$ cat src/rtl/gift_effect_control.sv
// Power-up effect manager: turns one-cycle gift pulses into timed effect flags,
// a saturating shot magazine and request/acknowledge handshakes for ball and drop events.
module gift_effect_control #(
    parameter int DURATION      = 600,
    parameter int HIDE_DURATION = 180,
    parameter int TBIT          = 10,
    parameter int SHOTS         = 8,
    parameter int SBIT          = 4
) (
    input  logic            clock,
    input  logic            reset,
    input  logic            enable,
    input  logic            paddle_size,
    input  logic            paddle_speed,
    input  logic            give_ball,
    input  logic            ball_size,
    input  logic            ball_display,
    input  logic            get_shot,
    input  logic            drop_block,
    input  logic            life_lost,
    input  logic            fire,
    input  logic            ball_ack,
    input  logic            drop_ack,
    output logic            paddle_wide,
    output logic            paddle_fast,
    output logic            ball_big,
    output logic            ball_hidden,
    output logic [SBIT-1:0] shots_left,
    output logic            shot_fire,
    output logic            ball_req,
    output logic            drop_req
);

    localparam int NUM_TIMERS = 4;
    localparam int SHOT_MAX   = (2 ** SBIT) - 1;

    // Timer slots: 0 paddle wide, 1 paddle fast, 2 ball big, 3 ball hidden.
    localparam logic [NUM_TIMERS-1:0][TBIT-1:0] RELOAD = {
        TBIT'(HIDE_DURATION), TBIT'(DURATION), TBIT'(DURATION), TBIT'(DURATION)
    };

    logic [NUM_TIMERS-1:0][TBIT-1:0] timer, timer_next;
    logic [NUM_TIMERS-1:0]           load;
    logic [SBIT-1:0]                 shots_next;
    logic                            fire_next;
    logic [1:0]                      ball_count, ball_count_next;
    logic                            drop_next;
    int                              shot_sum;

    assign load = {ball_display, ball_size, paddle_speed, paddle_size};

    // NOTE: every signal written here gets a default first so no path leaves it unassigned (no latches).
    always_comb begin
        timer_next = timer;
        for (int i = 0; i < NUM_TIMERS; i++) begin
            if (life_lost) begin
                timer_next[i] = '0;
            end else if (load[i]) begin
                timer_next[i] = RELOAD[i];
            end else if (enable && timer[i] != '0) begin
                timer_next[i] = timer[i] - 1'b1;
            end
        end
    end

    // Refill is applied before the shot is taken, so get_shot and fire together can fire from empty.
    always_comb begin
        shot_sum  = int'(shots_left) + (get_shot ? SHOTS : 0);
        fire_next = 1'b0;
        if (shot_sum > SHOT_MAX) begin
            shot_sum = SHOT_MAX;
        end
        if (fire && shot_sum != 0) begin
            shot_sum  = shot_sum - 1;
            fire_next = 1'b1;
        end
        shots_next = SBIT'(shot_sum);
        if (life_lost) begin
            shots_next = '0;
            fire_next  = 1'b0;
        end
    end

    always_comb begin
        ball_count_next = ball_count;
        if (life_lost) begin
            ball_count_next = '0;
        end else if (give_ball && !ball_ack) begin
            if (ball_count != 2'd3) begin
                ball_count_next = ball_count + 2'd1;
            end
        end else if (ball_ack && !give_ball) begin
            if (ball_count != 2'd0) begin
                ball_count_next = ball_count - 2'd1;
            end
        end
    end

    // A pending drop survives life_lost; a same-cycle new drop beats the acknowledge.
    always_comb begin
        drop_next = drop_req;
        if (drop_block) begin
            drop_next = 1'b1;
        end else if (drop_ack) begin
            drop_next = 1'b0;
        end
    end

    // NOTE: sequential state uses non-blocking assignments so every register samples pre-edge values.
    always_ff @(posedge clock) begin
        if (reset) begin
            timer      <= '0;
            shots_left <= '0;
            shot_fire  <= 1'b0;
            ball_count <= '0;
            drop_req   <= 1'b0;
        end else begin
            timer      <= timer_next;
            shots_left <= shots_next;
            shot_fire  <= fire_next;
            ball_count <= ball_count_next;
            drop_req   <= drop_next;
        end
    end

    assign paddle_wide = (timer[0] != '0);
    assign paddle_fast = (timer[1] != '0);
    assign ball_big    = (timer[2] != '0);
    assign ball_hidden = (timer[3] != '0);
    assign ball_req    = (ball_count != 2'd0);

endmodule

$ cat config.mk
export PLATFORM = ihp-sg13g2
export DESIGN_NAME = gift_effect_control
export DESIGN_NICKNAME = d
export VERILOG_FILES = /design/src/rtl/gift_effect_control.sv
export SDC_FILE = /design/constraint.sdc
export NUM_CORES = 1
export LEC_CHECK = 0
export BUFFER_PORTS_ARGS = -buffer_cell sg13g2_buf_2
export CAP_MARGIN = 30
export CORE_MARGIN = 20
export CORE_UTILIZATION = 30
export DETAILED_ROUTE_END_ITERATION = 10
export PLACE_DENSITY_LB_ADDON = 0.05
export SLEW_MARGIN = 20
export SYNTH_ARGS = -nofsm -noshare
export SYNTH_HDL_FRONTEND = slang
export SYNTH_SLANG_ARGS = --single-unit
$ cat constraint.sdc
create_clock -name clock -period 1.19 [get_ports clock]
set_clock_uncertainty 0.15 [all_clocks]
set_input_delay 0.238 -clock clock [delete_from_list [all_inputs] [get_ports clock]]
set_output_delay 0.238 -clock clock [all_outputs]
set_load 0.05 [all_outputs]
# After elaboration in Yosys (flattened, before gate mapping)
# Index checks and enable logic that the tools add are counted.
# classes
add_sub_neg,8
muxes,18
n_lt_le_gt_ge,1
n_eq_ne,2
n_reduce_logical,28
# op_table
op,count
10-bit two-way mux,6
10-bit nonzero test,4
"10-bit by 1-bit subtractor with 10-bit output, second input constant",4
32-bit nonzero test,1
8-bit two-way mux,2
2-bit nonzero test,8
3-bit OR reduction,4
2-bit two-way mux,4
4-bit two-way mux,2
1-bit logical AND,7
4-bit by 4-bit adder with 5-bit output,1
"5-bit by 4-bit > comparator with 1-bit output, second input constant",1
5-bit two-way mux,1
"4-bit by 1-bit subtractor with 4-bit output, second input constant",1
1-bit two-way mux,3
3-bit AND reduction,1
"2-bit by 1-bit adder with 2-bit output, second input constant",1
1-bit zero test,2
"2-bit by 1-bit inequality test with 1-bit output, second input constant",1
"2-bit inequality test, second input constant",1
2-bit OR reduction,1
"2-bit by 1-bit subtractor with 2-bit output, second input constant",1
# totals
out_inout_bits,11
ff_bits,48
in_bits,14
word_cells,69

# Logic depth before layout (Yosys ltp)
# Gate-level depths: netlist of the first run.
# logic_depth
word_depth,7
depth_mapped,5
ltp_nobuf,4

# Least setup slack after synthesis of the first run
# OpenSTA, ideal clock, no wires.
# synth_timing
path_kind,reg2reg
from,register timer[17] (netlist name)
to,register timer[12] (netlist name)
required_ns,0.918
t_arrival_ns,1.273
path_stages_with_launch,5
setup_slack_ns,-0.355
path_cell_list,dfrbpq_1 nor3_2 nand4_1 nand3_1 mux2_1
# synth_via
elab_chain_cells,2
# synth_rtl
element,line,source
start: declaration,42,"logic [NUM_TIMERS-1:0][TBIT-1:0] timer, timer_next;"
start signal: assignment,118,timer <= timer_next;
10-bit nonzero test,--,
net paddle_fast,25,"output logic paddle_fast,"
1-bit logical AND,60,end else if (enable && timer[i] != '0) begin
# The timed path passes the listed nets, and every way through them passes these cells.
# A chain may end at the register's enable or synchronous reset.

# Worst setup path in the final report of the first run
# layout_timing
from,register timer[26] (netlist name)
to,output port ball_big
# layout_via
elab_chain_cells,1
# layout_rtl
element,line,source
10-bit nonzero test,128,assign ball_big = (timer[2] != '0);
end: declaration,26,"output logic ball_big,"
# Every way passes these cells.

==> flow_summary.toml, run 1 <==
[cells_and_area]
design_area_sq_mm = 0.00598
area_growth_pct = 29.4
final_cells = 435
final_nets = 444
utilization_pct = 39.9
diodes = 0
regArea_sq_mm = 0.00238
multi_input_area_sq_mm = 0.00223
fill_cells = 989
layout-drive-gt1-share_pct = 17.9

[clock_network]
clkSlewWorstSetupHoldPaths_ns = 0.05
clk_latency_ns = 0.24
cts_tree = "done"
h-tree-depth = 3
cts_buffer_depth = 2
root_buffer = "buf_4"
cts_made_buffers = 9
cts.sinks = 48

[routing]
drc = 0
routedLengthmetal2_um = 4730
vias = 2327
viasPerCell = 5.35
metal4_length_um = 91
routed_wl_um = 8680
first_pass_iters = 4
ant_nets = 0
drtIter0Drc = 121
wl_metal3_um = 3860
wl_per_cell_um = 20.0

[sta]
rsz0062_at_grt = "yes"
drv_fanout = 0
finalWorstSetupSlack_ns = -0.256
max-slew-margin-rel_pct = 90.9
period_needed_ns = 1.45
setup_viol = 4
finalHoldViolations = 0
max_freq_ghz = 0.691
period_share_pct = 122
worstMarginPinSlew_ns = 0.228
drv_slew = 0

[worst_hold_path]
hp-class = "input port to flop"

[floorplan]
core_sq_mm = 0.0150
num_rows = 32
die_w_um = 164
start_util_pct = 30.9
tapCellCount = 0
die_h_um = 164
ioPinCount = 25
die-area_sq_mm = 0.0269

[placement]
dp.cells = 401
port_buffers = 24
place.gp.congestion = 0.489
dpl_cell_area_sq_mm = 0.00552
hpwlAfterDp_um = 6260

[critical_path]
arrival_ns = 1.06
cp_max_fo = 2
cp-start-kind = "flop"
crit_path_end_kind = "output pin"
worstPathRequired_ns = 0.80
path_class = "flop to output pin"

[global_route]
antenna_found_initial = 0
grt_first_pass_wirelength_um = 14300
grt_usage_pct = 4.71
grt_max_degree = 9
grt_pass1_vias = 2463
grt_overflow_total = 0

[pwr]
leakage_nw = 579
power_density_mw_per_mm2 = 585
power.total_mw = 3.50
irDropWorstVdd_mv = 5.96

[logic_synthesis]
yosysTopAreaCell = "dfrbpq_1"
ys_ff_latch = 48
ys_types = 31
synthFlopType = "dfrbpq_1"
ys_top_cells_by_area = "dfrbpq_1, a21oi_1, nor2_1"
yosysTopAreaCellShare_pct = 50.9
syn_area_per_cell_sq_um = 16.0
netlist_instances = 289
yosysWarnings = 1
syn-cell-area_sq_mm = 0.00462
yosysSeqAreaShare_pct = 50.9

[run_status]
status = "complete, but fails checks"
violations = "negative setup slack"

[job]
cap_viol_max_count = 0
==> final cells by class <==
class                   instances  share of cell area (%)
inverters                       9                   0.819
multi-input cells             225                    37.2
clock buffers                  16                    3.03
tie cells                      48                    5.82
flip-flops and latches         48                    39.8
repair buffers                 89                    13.3
==> synth_stat cells, drive strengths merged (2+ instances only) <==
| cell | number |
|---|---|
| dfrbpq | 48 |
| nand4 | 7 |
| o21ai | 17 |
| inv | 9 |
| or2 | 9 |
| nor2b | 11 |
| nand3 | 8 |
| nor2 | 31 |
| nor3 | 12 |
| nand2 | 21 |
| a21oi | 49 |
| and3 | 3 |
| nand3b | 9 |
| mux2 | 5 |
| or4 | 5 |
| nand2b | 20 |
| a221oi | 2 |
| buf | 6 |
| or3 | 4 |
| and4 | 2 |
| nor4 | 6 |
==> worst paths after layout <==
| path | cells after the start | startpoint | endpoint | slack, ns |
|---|---|---|---|---|
| worst max-delay path | 4 | timer[26] | ball_big | -0.26 |
| worst min-delay path | 3 | fire | shot_fire | 0.04 |
| worst max register to register | 5 | timer[26] | timer[27] | 0.04 |
| worst min register to register | 2 | timer[33] | timer[33] | 0.17 |
==> stage by stage <==
stage	hold slack (ns)	setup TNS [ns]	setup slack, ns
after floorplan	0.128	-1.63	-0.291
after global placement	0.146	-0.0865	-0.0417
after detailed placement	0.150	-0.116	-0.0265
after CTS	0.0230	-0.613	-0.293
after global routing	0.0271	-1.04	-0.357
final	0.0367	-0.554	-0.256
==> routing by layer <==
metal   up-vias  share of wire (%)  GRT usage [%]
Metal5        -                  0              0
Metal4        0                1.0              0
Metal3       21                 44           7.95
Metal2     1002                 54           11.3
Metal1     1304                  -              -
==> cell usage in the layout, fill, tap and decap left out, drive strengths merged, types with 2 or more instances in the layout <==
cell type	count
buf	103
a21oi	49
tiehi	48
dfrbpq	48
nor2	31
nand2	21
nand2b	20
o21ai	17
nor3	12
nor2b	11
inv	9
nand3b	9
or2	9
nand3	8
nand4	7
nor4	6
mux2	5
or4	5
or3	4
and3	3
a221oi	2
dlygate4sd3	2
and4	2
==> sequential cells by signal (all words and copies together) (netlist names) <==
signal      cells
shots_left      4
drop_req        1
ball_count      2
timer          40
shot_fire       1
==> worst max-delay path: stages (launching register included) <==
cell	delay (ns)
dfrbpq_2	0.20
nor4_2	0.19
nand4_1	0.17
or2_2	0.18
buf_8	0.09
==> power by group <==
part	switching (mW)	internal, mW
clock network	0.398	0.345
logic	0.269	0.222
registers	0.0271	2.24
total	0.694	2.81
==> cell families after synthesis <==
family / after synthesis / synth area share [%]
buf+inv: 15 / 2.04
compound gates: 70 / 14.1
xor+xnor: 1 / 0.314
mux: 5 / 1.96
other cells: 1 / 0.157
flops: 48 / 50.9
simple gates: 149 / 30.6
==> timing repair <==
action,in CTS,in global routing
hold endpoints to repair,1,0
hold buffers,2,0
pin swaps,10,10
endpoints found under the setup margin,5,18
setup buffers,9,8
resized for setup,25,10
Note: power is estimated with default switching activity, not from simulation.
==> inputs of run 2 (changes only) <==
--- a/config.mk
+++ b/config.mk
@@ -5,9 +5,9 @@
 export SDC_FILE = /design/constraint.sdc
 export NUM_CORES = 1
 export LEC_CHECK = 0
+export ABC_AREA = 1
 export BUFFER_PORTS_ARGS = -buffer_cell sg13g2_buf_2
 export CAP_MARGIN = 30
-export CORE_MARGIN = 20
 export CORE_UTILIZATION = 30
 export DETAILED_ROUTE_END_ITERATION = 10
 export PLACE_DENSITY_LB_ADDON = 0.05
==> run 2 against run 1 <==
Effect of this change: the flow still finishes with violations (negative setup slack); wire length shrank 6.4%; clock power is 5.5% lower; global-route usage hardly changed; cell area up 7.1%; sequential share of layout area decreased by 2.9 points; worst hold slack better by 0.0047 ns; total power is 6.7% higher; sequential cell count unchanged.
==> flow_summary.toml, run 2 <==
[critical_path]
path_buf_inv = 2
crit_path_end_kind = "output pin"
arrival_ns = 0.99
crit_chain = "nor2_2, nand2b_1, nor3_2, nand3_1, buf_4, buf_8"
crit_slowest_cell = "dfrbpq_2"
critPathTopFamily = "simple AND/OR/NAND/NOR gates"
worstPathRequired_ns = 0.80
path_class = "flop to output pin"
cpPeakStageDelay_ns = 0.19
cp-start-kind = "flop"
cp_max_fo = 2

[clock_network]
cts_buffer_depth = 2
clkSlewWorstSetupHoldPaths_ns = 0.05
cts_made_buffers = 9
root_buffer = "buf_4"
cts.sinks = 48
clk_latency_ns = 0.24
cts_tree = "done"
h-tree-depth = 3

[pwr]
power_frac_seq_pct = 60.9
sw_frac_of_total_pct = 21.5
leakage_nw = 551
power.total_mw = 3.74
intPower_mw = 2.93
p_comb_share_pct = 20.3
irDropWorstVdd_mv = 4.99
p_switching_mw = 0.805
power_density_mw_per_mm2 = 583
clkPwrFrac_pct = 18.8

[floorplan]
die_w_um = 158
num_rows = 32
tapCellCount = 0
die_h_um = 158
start_util_pct = 30.6
core_sq_mm = 0.0149
ioPinCount = 25
die-area_sq_mm = 0.0250

[placement]
hpwlAfterDp_um = 5770
place.gp.congestion = 0.445
port_buffers = 24

[sta]
max-slew-margin-rel_pct = 89.2
period_needed_ns = 1.38
max_freq_ghz = 0.724
tns_ns = -3.33
finalWorstSetupSlack_ns = -0.192
finalHoldWorstSlack_ns = 0.0414
worstMarginPinSlew_ns = 0.270
rsz0062_at_grt = "yes"
setup_viol = 40
finalHoldViolations = 0
period_share_pct = 116
drv_slew = 0
drv_fanout = 0

[routing]
first_pass_iters = 4
drc = 0
vias = 2261
viasPerCell = 4.76
drtIter0Drc = 84
routed_wl_um = 8130
ant_nets = 0
metal4_length_um = 112
wl_metal3_um = 3410
wl_per_cell_um = 17.1
routedLengthmetal2_um = 4600

[logic_synthesis]
synthFlopType = "dfrbpq_1"
yosysTopAreaCellShare_pct = 51.7
syn-cell-area_sq_mm = 0.00455
ys_top_cells_by_area = "dfrbpq_1, a21oi_1, nand2_1"
yosysSeqAreaShare_pct = 51.7
ys_ff_latch = 48
yosysTopAreaCell = "dfrbpq_1"
post-synth-top-count-cell = "nand2_1"
netlist_instances = 314
synth_commonest_cells = "nand2_1, dfrbpq_1, a21oi_1"
ys_types = 23
syn_area_per_cell_sq_um = 14.5
yosysWarnings = 1

[cells_and_area]
top_register = "timer"
diodes = 0
layout.cells.most_common = "buf_1"
largest_reg_flops = 40
top_regs = "timer x40, shots_left x4, ball_count x2"
regArea_sq_mm = 0.00237
utilization_pct = 43.1
area_growth_pct = 40.8
multi_input_area_sq_mm = 0.00226
layout-drive-gt1-share_pct = 32.2
final_nets = 486
fill_cells = 969
final_cell_mix = "buf_1, tiehi, dfrbpq_1"

[global_route]
grt_pass1_vias = 2398
grt_max_degree = 9
grt_usage_pct = 4.71
grt_overflow_total = 0
grt_first_pass_wirelength_um = 13400
antenna_found_initial = 0

[run_status]
violations = "negative setup slack"
status = "complete, but fails checks"

[job]
cap_viol_max_count = 0

[worst_hold_path]
hp-class = "input port to flop"
[run 2: worst register-to-register path, delay by kind of cell (launching register included)]
kind                   cells  stage delay [ns]
and+or+nand+nor            7             0.56
buffers and inverters      3             0.24
DFF                        1             0.19
AOI/OAI and AO/OA          1             0.06
[run 2: routing by layer]
metal	share of wire, %	track usage, %
Metal2	57	11.8
Metal3	42	7.49
Metal5	0	0
Metal4	1.4	0
[run 2: final timing paths]
check / from / endpoint / slack [ns] / cells after the start
setup / recovery: timer[10] / paddle_fast / -0.19 / 6
hold reg to reg: timer[39] / timer[39] / 0.14 / 2
setup reg to reg: timer[10] / timer[11] / -0.13 / 11
hold / removal: drop_ack / drop_req / 0.04 / 3
[run 2: metrics by stage]
stage                     cell area (sq um)  setup WS, ns  cells
after floorplan                        4990        -0.558    361
after global placement                 5550       -0.0989    429
after detailed placement               5550        -0.107    429
after CTS                              6040        -0.211    470
after global routing                   6410        -0.316    475
final                                  6410        -0.192    475
[run 2: power by group through the flow]
| stage | sequential [mW] | combinational [mW] | clock [mW] |
|---|---|---|---|
| detailed placement | 2.30 | 0.550 | 0 |
| finish | 2.28 | 0.760 | 0.702 |
| floorplan | 2.32 | 0.363 | 0 |
| global placement | 2.30 | 0.551 | 0 |
| CTS | 2.27 | 0.651 | 0.748 |
| global route | 2.27 | 0.842 | 0.816 |
[run 2: timing repair]
item | in CTS | in global routing
setup buffers | 36 | 14
pin swaps | 14 | 25
resized for setup | 23 | 69
endpoints found under the setup margin | 36 | 44
hold endpoints to repair | 1 | 1
hold buffers | 1 | 1
[run 2: cells by family after synthesis]
| group | count (synthesis) | synth area share (%) |
|---|---|---|
| AOI/OAI and AO/OA | 66 | 13.5 |
| and+or+nand+nor | 150 | 26.9 |
| DFF | 48 | 51.7 |
| buffers and inverters | 40 | 4.90 |
| xor gates and xnor gates | 9 | 2.87 |
| other | 1 | 0.159 |
[run 2: final cells by class]
type | instances | area share [%]
multi-input cells | 225 | 35.3
flip-flops and latches | 48 | 36.9
clock buffers | 14 | 2.60
repair buffers | 102 | 16.0
tie cells | 48 | 5.44
inverters | 38 | 3.74
==> inputs of run 3 (changes only) <==
--- a/config.mk
+++ b/config.mk
@@ -8,6 +8,7 @@
 export ABC_AREA = 1
 export BUFFER_PORTS_ARGS = -buffer_cell sg13g2_buf_2
 export CAP_MARGIN = 30
+export CORE_ASPECT_RATIO = 1.4
 export CORE_UTILIZATION = 30
 export DETAILED_ROUTE_END_ITERATION = 10
 export PLACE_DENSITY_LB_ADDON = 0.05
==> run 3 against run 2 <==
Effect of this change: the flow still finishes with violations (negative setup slack); combinational power shrank 5.9%; wire length grew 2.4%; highest routed layer unchanged; largest power group unchanged; sequential cell count unchanged; die area grew 0.49%; sequential share of layout area is essentially flat; largest cell class unchanged; utilization about the same; clock-buffer cell count stayed put; setup slack improved by 0.053 ns; cell area hardly changed.
==> flow_summary.toml, run 3 (synthesized netlist as in run 2, its figures left out) <==
[run_status]
status = "complete, but fails checks"
violations = "negative setup slack"

[cells_and_area]
layout-drive-gt1-share_pct = 27.5
top_regs = "timer x40, shots_left x4, ball_count x2"
utilization_pct = 43.1
final_cells = 480
top_register = "timer"
largest_reg_flops = 40
layout.cells.most_common = "buf_1"
fill_cells = 991
final_cell_mix = "buf_1, tiehi, dfrbpq_1"
area_growth_pct = 40.9
final_nets = 491
diodes = 0

[critical_path]
cp_max_fo = 2
crit_path_end_kind = "output pin"
crit_chain = "nor2_2, nand2b_1, nor3_2, nand3_1, buf_1, buf_8"
crit_slowest_cell = "dfrbpq_2"
cp-start-kind = "flop"
arrival_ns = 0.94
cpPeakStageDelay_ns = 0.19
worstPathRequired_ns = 0.80
path_class = "flop to output pin"

[floorplan]
die_h_um = 181
num_rows = 38
start_util_pct = 30.6
ioPinCount = 25
tapCellCount = 0
core_sq_mm = 0.0149
die-area_sq_mm = 0.0251
die_w_um = 139

[pwr]
power.total_mw = 4.03
irDropWorstVdd_mv = 7.20
power_density_mw_per_mm2 = 628
leakage_nw = 550

[sta]
rsz0062_at_grt = "yes"
finalHoldWorstSlack_ns = 0.0256
max_freq_ghz = 0.752
setup_viol = 39
max-slew-margin-rel_pct = 89.8
finalHoldViolations = 0
drv_slew = 0
worstMarginPinSlew_ns = 0.255
finalWorstSetupSlack_ns = -0.139
period_needed_ns = 1.33
drv_fanout = 0
period_share_pct = 112

[routing]
ant_nets = 0
viasPerCell = 4.77
drtIter0Drc = 82
wl_per_cell_um = 17.3
vias = 2288
routed_wl_um = 8320
drc = 0
first_pass_iters = 4

[clock_network]
root_buffer = "buf_8"
clk_latency_ns = 0.18
cts_made_buffers = 9
cts_buffer_depth = 2
clkSlewWorstSetupHoldPaths_ns = 0.03
cts.sinks = 48
holdBufCountCts = 0
cts_tree = "done"
h-tree-depth = 3

[job]
cap_viol_max_count = 0

[global_route]
antenna_found_initial = 0
grt_usage_pct = 4.96
grt_first_pass_wirelength_um = 14000
grt_max_degree = 9
grt_overflow_total = 0
grt_pass1_vias = 2414

[placement]
place.gp.congestion = 0.478
port_buffers = 24
dp.cells = 442
hpwlAfterDp_um = 6190

[worst_hold_path]
hp-class = "input port to flop"
==> run 3: cell count changes in the layout (fill, tap and decap cells not counted), moves of 3 or more <==
cell / previous run / this run
buf_1: 55 / 76
buf_2: 36 / 25
buf_4: 12 / 3
buf_8: 11 / 17
nor2_1: 21 / 25
nor2_2: 16 / 12
inv_1: 30 / 33
==> run 3: power breakdown <==
part	total, mW	internal, mW	switching [mW]
sequential	2.29	2.26	0.0229
clock	1.03	0.603	0.424
combinational	0.715	0.319	0.395
==> run 3: layer usage <==
layer   part of all wire (%)  wire, um  GRT usage (%)  vias up
Metal5                     0         0              0        -
Metal4                   1.0        86              0        0
Metal3                    40      3310           7.20       20
Metal2                    59      4920           13.4      936
Metal1                     -         -              -     1332
==> run 3: path summary, 6_finish.rpt <==
check	start	end	slack, ns	cells after the start
worst min register to register	timer[39]	timer[39]	0.13	2
worst max register to register	timer[1]	timer[4]	-0.08	11
worst max-delay path	timer[21]	ball_big	-0.14	6
worst min-delay path	reset	drop_req	0.03	2
==> run 3: repair_timing <==
item | CTS | global route
pin swaps | 14 | 21
setup endpoints to repair | 24 | 42
resized for setup | 22 | 48
setup buffers | 25 | 5
==> run 3: layout make-up <==
| cell class | count | area, sq um | area share, % |
|---|---|---|---|
| sequential | 48 | 2370 | 36.9 |
| clock buffer | 14 | 249 | 3.88 |
| inverter | 38 | 230 | 3.59 |
| timing repair buffer | 107 | 974 | 15.2 |
| multi-input combinational | 225 | 2240 | 35.0 |
| tie | 48 | 348 | 5.43 |
==> run 3: critical path, delay by kind of cell (launching register included) <==
kind / cells / cell delay, ns
buffers and inverters: 2 / 0.20
flip-flops: 1 / 0.19
AND/OR/NAND/NOR: 4 / 0.39
==> run 3: per-stage QoR <==
stage               instance area [sq um]  setup slack [ns]  TNS (ns)
finish                               6410            -0.139     -2.17
global route                         6410            -0.237     -6.40
CTS                                  6180            -0.142     -2.39
detailed placement                   5660           -0.0518    -0.223
global placement                     5660           -0.0478    -0.153
floorplan                            4990            -0.558    -11.45
